$ cat config.mk
export PLATFORM = asap7
export DESIGN_NAME = alarm_ctrl_multi_flat
export DESIGN_NICKNAME = d
export VERILOG_FILES = /design/src/rtl/alarm_ctrl_multi_if.sv /design/src/rtl/alarm_ctrl_multi.sv /design/src/flat_wrapper.sv
export SDC_FILE = /design/constraint.sdc
export NUM_CORES = 1
export LEC_CHECK = 0
export BUFFER_PORTS_ARGS = -buffer_cell BUFx2_ASAP7_75t_R
export CORE_ASPECT_RATIO = 1.2
export CORE_MARGIN = 0.75
export CORE_UTILIZATION = 27
export CORNER = WC
export CTS_CLUSTER_DIAMETER = 10
export DETAILED_ROUTE_END_ITERATION = 10
export GPL_ROUTABILITY_DRIVEN = 0
export GPL_TIMING_DRIVEN = 0
export SYNTH_ARGS = -nofsm -noshare
export SYNTH_HDL_FRONTEND = slang
export SYNTH_SLANG_ARGS = --single-unit
$ cat constraint.sdc
# times in ps, capacitances in fF
create_clock -name clk -period 2030 [get_ports clk]
set_input_delay 609 -clock clk [delete_from_list [all_inputs] [get_ports clk]]
set_output_delay 609 -clock clk [all_outputs]
set_load 5 [all_outputs]
$ cat src/rtl/alarm_ctrl_multi_if.sv
// Bundle of time, alarm and control signals between the time-of-day counter
// side and the multi-alarm controller. The controller uses the slave view.
interface alarm_ctrl_multi_if #(
    parameter int NUM_ALARMS = 2
);
    localparam int SEL_W = (NUM_ALARMS > 1) ? $clog2(NUM_ALARMS) : 1;

    logic                    one_minute;
    logic [15:0]             current_time;
    logic [16*NUM_ALARMS-1:0] alarm_time;
    logic [NUM_ALARMS-1:0]   alarm_enable;
    logic                    do_snooze;
    logic                    stop_alarm;
    logic                    show_alarm;
    logic [SEL_W-1:0]        show_sel;
    logic [15:0]             display;
    logic                    sound_alarm;
    logic [SEL_W-1:0]        active_alarm;
    logic [3:0]              snooze_count;

    modport master (
        output one_minute, current_time, alarm_time, alarm_enable,
               do_snooze, stop_alarm, show_alarm, show_sel,
        input  display, sound_alarm, active_alarm, snooze_count
    );

    modport slave (
        input  one_minute, current_time, alarm_time, alarm_enable,
               do_snooze, stop_alarm, show_alarm, show_sel,
        output display, sound_alarm, active_alarm, snooze_count
    );
endinterface

$ cat src/rtl/alarm_ctrl_multi.sv
// Multi-channel BCD alarm controller: picks the lowest matching armed alarm,
// rings, snoozes a bounded number of times, times out unanswered rings and
// drives a registered 4-digit display mux.
module alarm_ctrl_multi #(
    parameter int NUM_ALARMS       = 2,
    parameter int SNOOZE_MIN       = 5,
    parameter int MAX_SNOOZES      = 3,
    parameter int RING_TIMEOUT_MIN = 10
) (
    input  logic               clk,
    input  logic               reset,
    alarm_ctrl_multi_if.slave  bus
);
    localparam int SEL_W = (NUM_ALARMS > 1) ? $clog2(NUM_ALARMS) : 1;

    typedef enum logic [1:0] {
        IDLE     = 2'd0,
        RINGING  = 2'd1,
        SNOOZING = 2'd2
    } state_t;

    state_t           state_q, state_d;
    logic [15:0]      display_q, display_d;
    logic             sound_q, sound_d;
    logic [SEL_W-1:0] active_q, active_d;
    logic [3:0]       count_q, count_d;
    logic [15:0]      snooze_time_q, snooze_time_d;
    logic [5:0]       ring_min_q, ring_min_d;
    logic             snz_block_q, snz_block_d;

    logic             match_found;
    logic [SEL_W-1:0] match_idx;
    logic             snooze_go;

    // Adds the snooze length to a BCD HH:MM value, wrapping minutes at 60
    // and hours at 24.
    function automatic logic [15:0] bcd_add_minutes(input logic [15:0] t);
        int hours;
        int mins;
        hours = int'(t[15:12]) * 10 + int'(t[11:8]);
        mins  = int'(t[7:4]) * 10 + int'(t[3:0]) + SNOOZE_MIN;
        if (mins >= 60) begin
            mins  = mins - 60;
            hours = hours + 1;
        end
        if (hours >= 24) begin
            hours = hours - 24;
        end
        return {4'(hours / 10), 4'(hours % 10), 4'(mins / 10), 4'(mins % 10)};
    endfunction

    // Finds the lowest-numbered armed alarm equal to the current time;
    // scanning downward lets the lowest index overwrite the others.
    always_comb begin
        match_found = 1'b0;
        match_idx   = '0;
        for (int k = NUM_ALARMS - 1; k >= 0; k--) begin
            if (bus.alarm_enable[k] && (bus.alarm_time[16*k +: 16] == bus.current_time)) begin
                match_found = 1'b1;
                match_idx   = SEL_W'(k);
            end
        end
    end

    // Next-state and episode bookkeeping; a held do_snooze is blocked after it
    // acts once and only re-armed after it has been seen low.
    always_comb begin
        state_d       = state_q;
        active_d      = active_q;
        count_d       = count_q;
        ring_min_d    = ring_min_q;
        snooze_time_d = snooze_time_q;
        snz_block_d   = bus.do_snooze ? snz_block_q : 1'b0;
        snooze_go     = bus.do_snooze && !snz_block_q;

        case (state_q)
            IDLE: begin
                if (!bus.stop_alarm && bus.one_minute && match_found) begin
                    state_d    = RINGING;
                    active_d   = match_idx;
                    ring_min_d = '0;
                    count_d    = '0;
                end
            end
            RINGING: begin
                if (bus.stop_alarm) begin
                    state_d = IDLE;
                end else if (snooze_go) begin
                    snz_block_d = 1'b1;
                    if (count_q < 4'(MAX_SNOOZES)) begin
                        state_d       = SNOOZING;
                        count_d       = count_q + 4'd1;
                        snooze_time_d = bcd_add_minutes(bus.current_time);
                    end else begin
                        state_d = IDLE;
                    end
                end else if (bus.one_minute) begin
                    if ((ring_min_q + 6'd1) == 6'(RING_TIMEOUT_MIN)) begin
                        state_d = IDLE;
                    end else begin
                        ring_min_d = ring_min_q + 6'd1;
                    end
                end
            end
            SNOOZING: begin
                if (bus.stop_alarm) begin
                    state_d = IDLE;
                end else if (bus.one_minute && (bus.current_time == snooze_time_q)) begin
                    state_d    = RINGING;
                    ring_min_d = '0;
                end
            end
            default: begin
                state_d = IDLE;
            end
        endcase

        if (state_d == IDLE) begin
            count_d    = '0;
            ring_min_d = '0;
        end
    end

    // Output decode: buzzer follows the next state, display mux follows the
    // inputs, out-of-range selections show zeros.
    always_comb begin
        sound_d   = (state_d == RINGING);
        display_d = bus.current_time;
        if (bus.show_alarm) begin
            display_d = 16'h0000;
            for (int k = 0; k < NUM_ALARMS; k++) begin
                if (bus.show_sel == SEL_W'(k)) begin
                    display_d = bus.alarm_time[16*k +: 16];
                end
            end
        end
    end

    // State and output registers.
    always_ff @(posedge clk or posedge reset) begin
        if (reset) begin
            state_q       <= IDLE;
            display_q     <= 16'h0000;
            sound_q       <= 1'b0;
            active_q      <= '0;
            count_q       <= '0;
            snooze_time_q <= 16'h0000;
            ring_min_q    <= '0;
            snz_block_q   <= 1'b0;
        end else begin
            state_q       <= state_d;
            display_q     <= display_d;
            sound_q       <= sound_d;
            active_q      <= active_d;
            count_q       <= count_d;
            snooze_time_q <= snooze_time_d;
            ring_min_q    <= ring_min_d;
            snz_block_q   <= snz_block_d;
        end
    end

    assign bus.display      = display_q;
    assign bus.sound_alarm  = sound_q;
    assign bus.active_alarm = active_q;
    assign bus.snooze_count = count_q;

endmodule

$ cat src/flat_wrapper.sv
// flat-port wrapper written by rule: the top's interface ports become plain ports
module alarm_ctrl_multi_flat 
#(
    parameter int NUM_ALARMS       = 2,
    parameter int SNOOZE_MIN       = 5,
    parameter int MAX_SNOOZES      = 3,
    parameter int RING_TIMEOUT_MIN = 10
)
  (clk, reset, bus_one_minute, bus_current_time, bus_alarm_time, bus_alarm_enable, bus_do_snooze, bus_stop_alarm, bus_show_alarm, bus_show_sel, bus_display, bus_sound_alarm, bus_active_alarm, bus_snooze_count);
  alarm_ctrl_multi_if #(.NUM_ALARMS(NUM_ALARMS)) bus_i ();
  input  logic clk;
  input  logic reset;
  input wire logic [$bits(bus_i.one_minute)-1:0] bus_one_minute;
  input wire logic [$bits(bus_i.current_time)-1:0] bus_current_time;
  input wire logic [$bits(bus_i.alarm_time)-1:0] bus_alarm_time;
  input wire logic [$bits(bus_i.alarm_enable)-1:0] bus_alarm_enable;
  input wire logic [$bits(bus_i.do_snooze)-1:0] bus_do_snooze;
  input wire logic [$bits(bus_i.stop_alarm)-1:0] bus_stop_alarm;
  input wire logic [$bits(bus_i.show_alarm)-1:0] bus_show_alarm;
  input wire logic [$bits(bus_i.show_sel)-1:0] bus_show_sel;
  output wire logic [$bits(bus_i.display)-1:0] bus_display;
  output wire logic [$bits(bus_i.sound_alarm)-1:0] bus_sound_alarm;
  output wire logic [$bits(bus_i.active_alarm)-1:0] bus_active_alarm;
  output wire logic [$bits(bus_i.snooze_count)-1:0] bus_snooze_count;
  assign bus_i.one_minute = bus_one_minute;
  assign bus_i.current_time = bus_current_time;
  assign bus_i.alarm_time = bus_alarm_time;
  assign bus_i.alarm_enable = bus_alarm_enable;
  assign bus_i.do_snooze = bus_do_snooze;
  assign bus_i.stop_alarm = bus_stop_alarm;
  assign bus_i.show_alarm = bus_show_alarm;
  assign bus_i.show_sel = bus_show_sel;
  assign bus_display = bus_i.display;
  assign bus_sound_alarm = bus_i.sound_alarm;
  assign bus_active_alarm = bus_i.active_alarm;
  assign bus_snooze_count = bus_i.snooze_count;
  alarm_ctrl_multi #(.NUM_ALARMS(NUM_ALARMS), .SNOOZE_MIN(SNOOZE_MIN), .MAX_SNOOZES(MAX_SNOOZES), .RING_TIMEOUT_MIN(RING_TIMEOUT_MIN)) u_core (.clk(clk), .reset(reset), .bus(bus_i));
endmodule
# == After elaboration in Yosys (flattened, before gate mapping) ==
# Index checks and enable logic that the tools add are counted.
# Widths: inputs -> output; s select.
# classes
addsub,8
mul,2
div_mod_pow,4
order_cmp,3
n_eq_ne,16
mux,48
bitwise_logic,1
reduce_logical,16
# op_table
cell,count
$mux 32,15
$add 32x5->32,2
$div 32x5->32 const B,2
$mod 32x5->32 const B,2
$eq 16x16->1,3
$mux 6,8
$add 32x2->32 const B,1
$add 32x4->32 const B,1
$ge 32x6->1 const B,1
$ge 32x7->1 const B,1
$mux 16,2
$sub 32x6->32 const B,1
$sub 32x7->32 const B,1
$mux 4,5
$pmux 6 s3,1
$mux 2,8
$mul 4x3->7 const B,2
$ne 3x1->1 const B,4
$ne 3x2->1 const B,3
$pmux 4 s2,1
$reduce_and 8->1,1
$mux 1,7
$add 6x1->6 const B,1
$eq 6x4->1 const B,1
15 further kinds,24
# word_totals
register_bits,47
input_bits,57
output_inout_bits,22
word_cells,106

# == Logic depth before layout (Yosys ltp) ==
# Gate-level depths: netlist of the first run.
# depth
ltp_word,16
depth_mapped,20
depth_no_buf,16

# == Worst setup path after synthesis of the first run ==
# OpenSTA, ideal clock, no wires.
# synth_path
path_kind,input to register
startpoint,in bus_current_time[4]
endpoint,reg u_core.snooze_time_q[11]
setup_time_ps,37.6
arrival_ps,1598.9
required_ps,1992.4
path_slack_ps,393.5
cell_stages,19
cell_sequence,BUFx3 > INVx2 > FAx1 > BUFx2 > AND2x2 > FAx1 > BUFx2 > INVx1 > AND5x1 > OR4x1 > AND4x1 > OA211x2 > XNOR2x2 > OA211x2 > OR4x1 > AO21x2 > AO221x1 > OA211x2 > AOI21x1
# synth_between
elab_chain_len,16
word_cells_on_any_way,17
classes_between,add/sub: 3; mul: 1; div: 1; order compare: 2; mux: 10
# synth_rtl
element,line_no,rtl
"start, declared",flat_wrapper.sv:14,input wire logic [$bits(bus_i.current_time)-1:0] bus_current_time;
$mul 4x3->7 (*),alarm_ctrl_multi.sv:41,mins = int'(t[7:4]) * 10 + int'(t[3:0]) + SNOOZE_MIN;
$add 32x5->32 (*),alarm_ctrl_multi.sv:41,
$add 32x4->32 (*),alarm_ctrl_multi.sv:41,
$ge 32x7->1 (*),alarm_ctrl_multi.sv:42,if (mins >= 60) begin
$mux 32 (*),alarm_ctrl_multi.sv:42,
$mux 32 (*),alarm_ctrl_multi.sv:90,if (count_q < 4'(MAX_SNOOZES)) begin
$mux 32 (*),alarm_ctrl_multi.sv:88,end else if (snooze_go) begin
$mux 32 (*),alarm_ctrl_multi.sv:86,if (bus.stop_alarm) begin
$mux 32 (*),alarm_ctrl_multi.sv:76,case (state_q)
$sub 32x6->32 or $ge 32x6->1 (tied branches),"alarm_ctrl_multi.sv:47, alarm_ctrl_multi.sv:46",
$mux 32 (*),alarm_ctrl_multi.sv:46,if (hours >= 24) begin
$mux 32 (*),alarm_ctrl_multi.sv:90,
$mux 32 (*),alarm_ctrl_multi.sv:88,
$mux 32 (*),alarm_ctrl_multi.sv:86,
$mux 32 (*),alarm_ctrl_multi.sv:76,
$mod 32x5->32 (*),alarm_ctrl_multi.sv:49,"return {4'(hours / 10), 4'(hours % 10), 4'(mins / 10), 4'(mins % 10)};"
"end signal, assigned",alarm_ctrl_multi.sv:156,snooze_time_q <= snooze_time_d;
"end, declared",alarm_ctrl_multi.sv:27,"logic [15:0] snooze_time_q, snooze_time_d;"
# Mark *: on every way between the ends. The rest lies on a longest branch, timed or not. The select of a mux whose other input is x is not followed.
# A chain may end at the register's enable or synchronous reset.

# == Worst setup path after layout of the first run ==
# Ends and elaborated chain as after synthesis.

==> flow_summary.toml, run 1 <==
[clock_tree]
clk-insertion-delay-late_ps = 85
clk_pin_slew_ps = 41
root_buffer = "BUFx4"
numCtsBuffers = 5
cts.path.max_buffers = 2
cts_sinks = 46
ctsResizeCount = 0
postCtsSetupBuffers = 0
postCtsHoldBufs = 0
tritoncts = "built"
htreeDepth = 2

[setup_path]
crit_required_ps = 2086
cp_data_arrival_time_ps = 1734
critPathMaxFanout = 10
crit_path_start_kind = "input pin"
rr_worst_depth = 14
r2r-start = "u_core.state_q[0]$_DFF_PP0_"
r2r-end = "u_core.ring_min_q[2]$_DFFE_PP0P_"
r2r_setup_slack_ps = 1247
crit_type = "input pin to register"
endpoint_kind = "register"

[die]
core_area_um2 = 274
rows = 67
dieArea_um2 = 329
die_width_um = 16.7
start_util_pct = 27.3
io_pins = 79
die_y_um = 19.7

[finish]
multiInputGateArea_um2 = 50.3
fill_cells = 1318
nets = 801
num_antenna_cells = 0
final_area_um2 = 87.3
area_delta_synth_final_pct = 17.0
drive_gt1_share_pct = 41.2
regArea_um2 = 17.4
layout_commonest_cell = "BUFx2"
layout_common_cells = "BUFx2 (100), INVx1 (99), NAND2x1 (56)"

[place]
dpl_cell_area_um2 = 86.4
io_buffers = 74
detailed_place_hpwl_mm = 1.56

[power_and_ir_drop]
p_sw_share_pct = 42.5
p_int_uw = 44.6
peakVddDrop_mv = 0.283
seqPwrFrac_pct = 21.7
powerDensity_nw_per_um2 = 905
switching_power_uw = 33.6
clkPwrFrac_pct = 16.2
p_leak_nw = 861
comb_power_share_pct = 62.0

[detailed_routing]
drc = 0
dr.pass1.iters = 4
drtIter0Drc = 167
vias_per_cell = 6.92
vias = 6058
routed_wl_mm = 1.87
routedWlPerCell_um = 2.13
final_antenna_net_count = 0

[worst_hold_path]
whs_path_depth = 1
hold_start = "u_core.snooze_time_q[14]$_DFFE_PP0P_"
hold_class = "register to register"
whs_endpoint = "u_core.snooze_time_q[14]$_DFFE_PP0P_"

[global_route]
grt_max_degree = 21
track_usage_pct = 6.87
gr-total-overflow = 0
grt_pass1_wl_mm = 2.90
grt_pass1_vias = 5597

[synthesis]
ys_seq_area_share_pct = 23.4
ys_seq_elements = 46
syn_area_um2 = 74.6
yosys_warnings = 1
synth_ff_type = "DFFASRHQNx1"
synthArstFlopShare_pct = 100
postSynthAreaPerCell_um2 = 0.122
synth_cell_type_count = 45
synthCells = 612

[timing]
finalCriticalPeriod_ps = 1678
max_slew_margin_pct = 23.2
maxSlewViolCount = 0
whs_ps = 85.8
setup_violations = 0
fmax_ghz = 0.596
finalSetupTns_ps = 0
worst_pin_slew_ps = 246
skew_ps = 6.65
rsz0062_at_grt = "false"
min_period_over_period_pct = 82.7
hold_viol_final = 0

[job]
drv_cap = 0

[status]
outcome = "complete, no violations"
## sequential cells by signal, indices dropped and copies added, names as in the netlist
name / count
u_core.bus.display: 16
u_core.snooze_time_q: 16
u_core.ring_min_q: 6
u_core.bus.snooze_count: 4
u_core.state_q: 2
u_core.bus.active_alarm: 1
u_core.snz_block_q: 1
## metal layers
metal	wire length, um	vias up	GRT usage, %
M1	-	2334	-
M2	724	3379	15.4
M3	952	294	14.7
M4	143	51	1.63
M5	47	0	1.48
M6	0	0	0
M7	0	-	0
## kinds of logic after synthesis
family | after synthesis | synth area share [%]
buf+inv | 132 | 9.22
simple gates | 183 | 22.7
compound gates | 186 | 30.7
fa+ha+maj | 7 | 1.62
xor+xnor | 57 | 12.3
other cells | 1 | 0.0586
flops | 46 | 23.4
## worst max-delay path by stage
stage / startpoint / endpoint / slack [ps] / depth (start not counted)
after global placement: bus_current_time[4] / u_core.snooze_time_q[11]$_DFFE_PP0P_ / 261 / 20
after floorplan: bus_current_time[4] / u_core.snooze_time_q[11]$_DFFE_PP0P_ / 394 / 19
after detailed placement: bus_current_time[4] / u_core.snooze_time_q[11]$_DFFE_PP0P_ / 254 / 20
after CTS: bus_current_time[4] / u_core.snooze_time_q[11]$_DFFE_PP0P_ / 348 / 20
after global routing: bus_current_time[4] / u_core.snooze_time_q[11]$_DFFE_PP0P_ / 308 / 21
final: bus_current_time[4] / u_core.snooze_time_q[11]$_DFFE_PP0P_ / 352 / 20
## worst max-delay path: stages
cell     delay (ps)
BUFx2            33
BUFx3            50
INVx2            30
FAx1             29
BUFx2            53
AND2x2           43
FAx1            129
BUFx2            58
INVx1            38
AND5x1           62
OR4x1            56
AND4x1           83
OA211x2          61
XNOR2x2          66
OA211x2          68
OR4x1            73
AO21x2           58
AO221x1          48
OA211x2          58
AOI21x1          20
## cell usage after synthesis (all sizes together), types with 14 or more instances
library cell,n,share of area [%]
INV,101,5.9
NAND2,56,6.6
DFFASRHQN,46,23
OA21,37,5.1
OA211,36,5.6
XOR2,32,6.9
BUF,31,3.3
XNOR2,25,5.4
AO21,24,2.9
AOI21,23,3.6
AND2,20,2.3
AND3,18,2.1
OR2,18,2.1
OR4,18,2.5
AND4,15,2.1
OR3,14,1.6
## layout make-up
type                       instances  share of cell area [%]
sequential                        46                    20.0
inverter                         101                    5.09
clock buffer                       6                   0.818
tie                               46                    2.30
buffer                            31                    2.81
multi-input combinational        433                    57.6
timing repair buffer              76                    6.75
clock inverter                     2                   0.217
tap                              134                    4.48
## through the flow
stage	worst slack [ps]	power (mW)	utilization, %	instances
3_3_place_gp	261	0.0662	31.4	865
4_1_cts	348	0.0792	31.9	875
6_report	352	0.0791	31.9	875
2_1_floorplan	394	0.0588	-	657
3_5_place_dp	254	0.0665	31.6	867
5_1_grt	308	0.0824	31.9	875
## power by group through the flow
stage	clock (mW)	sequential [mW]	combinational (mW)
after floorplan	0	0.0176	0.0412
after global placement	0	0.0177	0.0484
after detailed placement	0	0.0177	0.0489
after CTS	0.0131	0.0172	0.0489
after global routing	0.0138	0.0172	0.0514
final	0.0128	0.0172	0.0490
Power figures use the tool's default switching activity.
==> inputs of run 2 (changes only) <==
==> constraint.sdc (replaced) <==
# times in ps, capacitances in fF
create_clock -name clk -period 1415 [get_ports clk]
set_input_delay 424.5 -clock clk [delete_from_list [all_inputs] [get_ports clk]]
set_output_delay 424.5 -clock clk [all_outputs]
set_load 5 [all_outputs]
==> run 2 against run 1 <==
  * Via count is 0.56% lower
  * Flip-flop and latch count unchanged
  * First-iteration DRC count decreased by 17%
  * Cell area increased by 0.43%
  * Highest routed layer unchanged
  * Wire length fell by 0.43%
==> flow_summary.toml, run 2 (same netlist as run 1, synthesis figures left out) <==
[detailed_routing]
routedWlPerCell_um = 2.12
drc = 0
dr.pass1.iters = 4
vias_per_cell = 6.85
vias = 6024
routed_wl_mm = 1.86
final_antenna_net_count = 0
drtIter0Drc = 138

[timing]
maxSlewViolCount = 0
fmax_ghz = 0.722
finalCriticalPeriod_ps = 1385
worst_pin_slew_ps = 243
skew_ps = 9.12
min_period_over_period_pct = 97.9
setup_violations = 0
rsz0062_at_grt = "false"
max_slew_margin_pct = 24.2
hold_viol_final = 0

[setup_path]
crit_required_ps = 1475
r2r_setup_slack_ps = 632
critPathMaxFanout = 10
crit_type = "input pin to register"
critPathCapture = "u_core.snooze_time_q[11]$_DFFE_PP0P_"
r2r-end = "u_core.ring_min_q[2]$_DFFE_PP0P_"
r2r-start = "u_core.state_q[0]$_DFF_PP0_"
cp_data_arrival_time_ps = 1445
crit_start = "bus_current_time[4]"
crit_path_start_kind = "input pin"
rr_worst_depth = 14
endpoint_kind = "register"

[clock_tree]
cts.path.max_buffers = 2
clk_pin_slew_ps = 49
clk-insertion-delay-late_ps = 89
numCtsBuffers = 5
root_buffer = "BUFx4"
cts_sinks = 46
htreeDepth = 2
postCtsHoldBufs = 0
tritoncts = "built"

[finish]
layout_common_cells = "BUFx2 (102), INVx1 (98), NAND2x1 (56)"
final_util_pct = 32.1
layout_commonest_cell = "BUFx2"
area_delta_synth_final_pct = 17.5
num_antenna_cells = 0
drive_gt1_share_pct = 41.7
nets = 805

[die]
core_area_um2 = 274
dieArea_um2 = 329
die_width_um = 16.7
rows = 67
start_util_pct = 27.3
die_y_um = 19.7
io_pins = 79

[global_route]
grt_max_degree = 21
grt_util_m3_pct = 14.6
grt_pass1_vias = 5609
m4_usage_pct = 1.25
gr-total-overflow = 0
grt_pass1_wl_mm = 2.87
grt_busiest_layer = "M2"
track_usage_pct = 6.80
gr-usage-m2_pct = 15.5

[power_and_ir_drop]
powerDensity_nw_per_um2 = 1290
peakVddDrop_mv = 0.440
p_leak_nw = 869
power_uw = 113

[status]
outcome = "complete, no violations"

[place]
io_buffers = 74
detailed_place_hpwl_mm = 1.54

[job]
drv_cap = 0

[worst_hold_path]
hold_class = "register to register"
## run 2: changes by cell type in the layout (fill, tap and decap cells not counted), sizes merged
cell	previous run	this run
BUF	113	116
INV	103	104
## run 2: critical path, cell delays in order
cell and delay, ps:
BUFx2 33, BUFx6f 43, INVx4 18, FAx1 32
BUFx3 50, AND2x2 37, FAx1 65, BUFx3 50
NOR2x1 27, AND3x1 32, OR4x1 83, AO221x2 77
OA211x2 66, BUFx6f 32, XNOR2x1 38, OA211x2 68
OR4x1 75, AO21x2 59, AO221x1 47, OA211x2 58
AOI21x1 22
## run 2: area by class of cell
class | instances | area, um^2
Clock inverter | 3 | 0.306
Buffer | 31 | 2.54
Timing Repair Buffer | 80 | 6.21
Clock buffer | 5 | 0.510
Sequential cell | 46 | 17.4
Inverter | 101 | 4.49
Fill cell | 1372 | 186
Multi-Input combinational cell | 433 | 50.3
Tie cell | 46 | 2.01
Tap cell | 134 | 3.91
## run 2: stage by stage
step / area [um^2] / setup TNS, ps / worst slack (ps) / cells / hold WS (ps)
after global routing: 87.7 / 0 / 0.118 / 879 / 89.5
after detailed placement: 86.6 / -658 / -122 / 867 / 86.5
after global placement: 86.0 / -617 / -118 / 865 / 85.7
after floorplan: 76.7 / 0 / 0.260 / 657 / 80.8
after CTS: 87.5 / 0 / 18.6 / 876 / 85.8
final: 87.7 / 0 / 29.7 / 879 / 86.2
## run 2: layer usage
| layer | up-vias | wire length (um) | part of all wire (%) |
|---|---|---|---|
| M1 | 2342 | - | - |
| M2 | 3317 | 740 | 40 |
| M3 | 314 | 944 | 51 |
| M4 | 51 | 127 | 6.8 |
| M5 | 0 | 47 | 2.5 |
| M6 | 0 | 0 | 0 |
| M7 | - | 0 | 0 |
## run 2: worst min path at each step
stage	start	end	slack, ps	cells after the start
3_3_place_gp	u_core.bus.active_alarm$_DFFE_PP0P_	u_core.bus.active_alarm$_DFFE_PP0P_	86	1
2_1_floorplan	u_core.bus.active_alarm$_DFFE_PP0P_	u_core.bus.active_alarm$_DFFE_PP0P_	81	1
6_report	u_core.bus.active_alarm$_DFFE_PP0P_	u_core.bus.active_alarm$_DFFE_PP0P_	86	1
5_1_grt	u_core.snooze_time_q[4]$_DFFE_PP0P_	u_core.snooze_time_q[4]$_DFFE_PP0P_	90	1
3_5_place_dp	u_core.bus.active_alarm$_DFFE_PP0P_	u_core.bus.active_alarm$_DFFE_PP0P_	86	1
4_1_cts	u_core.bus.active_alarm$_DFFE_PP0P_	u_core.bus.active_alarm$_DFFE_PP0P_	86	1
## run 2: power by group
group          leakage (nW)  switching [mW]  internal (mW)
Sequential              113        0.000625         0.0238
Clock                  13.6          0.0114        0.00614
Combinational           742          0.0372         0.0327
Total                   869          0.0492         0.0627
## run 2: repair_timing
| action | in CTS | in global routing |
|---|---|---|
| gates resized for setup | 0 | 0 |
| setup buffers | 1 | 3 |
| pin swaps | 1 | 1 |
| endpoints found under the setup margin | 4 | 1 |
| cloned | 0 | 0 |
==> inputs of run 3 (changes only) <==
--- a/config.mk
+++ b/config.mk
@@ -6,14 +6,17 @@
 export NUM_CORES = 1
 export LEC_CHECK = 0
 export BUFFER_PORTS_ARGS = -buffer_cell BUFx2_ASAP7_75t_R
+export CELL_PAD_IN_SITES_DETAIL_PLACEMENT = 1
+export CELL_PAD_IN_SITES_GLOBAL_PLACEMENT = 1
 export CORE_ASPECT_RATIO = 1.2
 export CORE_MARGIN = 0.75
-export CORE_UTILIZATION = 27
+export CORE_UTILIZATION = 40
 export CORNER = WC
 export CTS_CLUSTER_DIAMETER = 10
 export DETAILED_ROUTE_END_ITERATION = 10
 export GPL_ROUTABILITY_DRIVEN = 0
 export GPL_TIMING_DRIVEN = 0
+export PLACE_DENSITY_LB_ADDON = 0.1
 export SYNTH_ARGS = -nofsm -noshare
 export SYNTH_HDL_FRONTEND = slang
 export SYNTH_SLANG_ARGS = --single-unit
==> run 3 against run 2 <==
  * Critical path depth stayed put
  * Fmax is 0.26% higher
  * Utilization is 15 points higher
  * Sequential power hardly changed
  * Setup slack better by 3.6 ps
  * Clock power is 9% higher
  * Global-route usage is 3.6 points higher
  * First-iteration DRC count is 7.2% lower
==> flow_summary.toml, run 3 (same netlist as run 1, synthesis figures left out) <==
[clock_tree]
root_buffer = "BUFx4"
clk_pin_slew_ps = 41
htreeDepth = 2
clk-insertion-delay-late_ps = 87
postCtsHoldBufs = 0
cts.path.max_buffers = 2
tritoncts = "built"
cts_sinks = 46
numCtsBuffers = 5

[timing]
min_period_over_period_pct = 97.6
layout_setup_ws_ps = 33.4
finalSetupTns_ps = 0
maxSlewViolCount = 0
skew_ps = 6.53
max_slew_margin_pct = 14.2
setup_violations = 0
fmax_ghz = 0.724
rsz0062_at_grt = "false"
hold_viol_final = 0
whs_ps = 85.0
finalCriticalPeriod_ps = 1382
worst_pin_slew_ps = 275

[setup_path]
endpoint_kind = "register"
slowest_delay_ps = 89
crit_buf_inv = 6
r2r_setup_slack_ps = 650
r2r-end = "u_core.ring_min_q[2]$_DFFE_PP0P_"
cpMostUsedCell = "OA211x2"
rr_worst_depth = 14
worstPathCellList = "BUFx2 > BUFx6f > INVx4 > FAx1 > BUFx3 > AND2x2 > FAx1 > BUFx3 > NOR2x1 > AND4x1 > OR4x2 > AO221x2 > OA211x2 > BUFx6f > XNOR2x1 > OA211x2 > OR4x1 > AO21x2 > AO221x1 > OA211x2 > AOI21x1"
crit_path_start_kind = "input pin"
crit_required_ps = 1471
r2r-start = "u_core.state_q[0]$_DFF_PP0_"
critPathMaxFanout = 10
critical_path.slowest_cell = "OR4x2"
crit_type = "input pin to register"
cp_data_arrival_time_ps = 1438
worst_path_dominant_cell_family = "compound AO/OA/AOI/OAI gates"

[place]
pre_cts_ws_ps = -124
detailed_place_hpwl_mm = 1.61
dp_cells = 843
io_buffers = 74

[power_and_ir_drop]
switching_power_uw = 49.8
p_leak_nw = 870
p_int_uw = 64.8
powerDensity_nw_per_um2 = 1320
comb_power_share_pct = 62.2
clkPwrFrac_pct = 16.5
p_sw_share_pct = 43.1
seqPwrFrac_pct = 21.3
power_uw = 115
peakVddDrop_mv = 0.326

[detailed_routing]
m2_length_um = 749
final_antenna_net_count = 0
dr.pass1.iters = 4
wl_m3_mm = 1.06
vias = 6103
routed_wl_mm = 1.96
wl_m4_um = 101
routedWlPerCell_um = 2.28
drc = 0
vias_per_cell = 7.11
drtIter0Drc = 128

[global_route]
gr-total-overflow = 0
grt_max_degree = 20
grt_pass1_vias = 5968
track_usage_pct = 10.4
grt_pass1_wl_mm = 3.02

[die]
rows = 55
io_pins = 79
die_width_um = 14.0
start_util_pct = 40.5
die_y_um = 16.5
dieArea_um2 = 230
core_area_um2 = 184

[finish]
layout_common_cells = "BUFx2 (105), INVx1 (98), NAND2x1 (56)"
fill_cells = 1312
drive_gt1_share_pct = 42.1
final_cell_count_no_fill = 858
num_antenna_cells = 0
nets = 808
area_delta_synth_final_pct = 16.8
layout_commonest_cell = "BUFx2"

[status]
outcome = "complete, no violations"

[worst_hold_path]
hold_start = "u_core.bus.active_alarm$_DFFE_PP0P_"
hold_class = "register to register"
whs_endpoint = "u_core.bus.active_alarm$_DFFE_PP0P_"
whs_path_depth = 1

[job]
drv_cap = 0
run 3: cell count changes in the layout (fill, tap and decap cells not counted), sizes merged:
cell,delta
INV,-1
BUF,+4
run 3: layout make-up:
type / instances / area, um^2 / area share (%)
Tap cell: 110 / 3.21 / 3.68
Tie cell: 46 / 2.01 / 2.31
Timing Repair Buffer: 83 / 6.31 / 7.24
Clock buffer: 6 / 0.714 / 0.819
Inverter: 101 / 4.49 / 5.15
Buffer: 31 / 2.54 / 2.91
Multi-Input combinational cell: 433 / 50.3 / 57.7
Sequential cell: 46 / 17.4 / 20.0
Clock inverter: 2 / 0.190 / 0.217
run 3: worst max path at each step:
| stage | endpoint | cells past startpoint | from |
|---|---|---|---|
| detailed placement | u_core.snooze_time_q[11]$_DFFE_PP0P_ | 21 | bus_current_time[4] |
| global placement | u_core.snooze_time_q[11]$_DFFE_PP0P_ | 21 | bus_current_time[4] |
| finish | u_core.snooze_time_q[11]$_DFFE_PP0P_ | 21 | bus_current_time[4] |
| global route | u_core.snooze_time_q[11]$_DFFE_PP0P_ | 21 | bus_current_time[4] |
| floorplan | u_core.snooze_time_q[11]$_DFFE_PP0P_ | 20 | bus_current_time[4] |
| CTS | u_core.snooze_time_q[11]$_DFFE_PP0P_ | 21 | bus_current_time[4] |
run 3: power groups by stage:
| stage | Sequential, mW | Clock [mW] | Combinational (mW) |
|---|---|---|---|
| after floorplan | 0.0253 | 0 | 0.0591 |
| after global placement | 0.0254 | 0 | 0.0691 |
| after detailed placement | 0.0253 | 0 | 0.0706 |
| after CTS | 0.0246 | 0.0193 | 0.0709 |
| after global routing | 0.0246 | 0.0202 | 0.0754 |
| final | 0.0246 | 0.0191 | 0.0718 |
run 3: worst register-to-register path, delay by kind of cell, from the launching register on:
family                 cells  stage delay [ps]
AOI/OAI and AO/OA          3              102
and+or+nand+nor            7              390
buffers and inverters      4              143
DFF                        1              107
run 3: repair_timing:
item,CTS,global route
gates resized for setup,0,1
cloned,0,0
pin swaps,1,0
setup buffers,1,6
setup endpoints to repair,4,4
run 3: through the flow:
| step | utilization [%] | cell area (um^2) |
|---|---|---|
| after CTS | 47.0 | 86.7 |
| after detailed placement | 46.5 | 85.8 |
| after global placement | 46.3 | 85.3 |
| after global routing | 47.3 | 87.2 |
| final | 47.3 | 87.2 |
| after floorplan | - | 76.7 |
run 3: per-layer routing:
| layer | track usage [%] | share of wire, % | vias to the layer above |
|---|---|---|---|
| M1 | - | - | 2347 |
| M2 | 22.4 | 38 | 3442 |
| M3 | 24.3 | 54 | 258 |
| M4 | 1.15 | 5.2 | 56 |
| M5 | 2.23 | 2.5 | 0 |
| M6 | 0 | 0 | 0 |
| M7 | 0 | 0 | - |
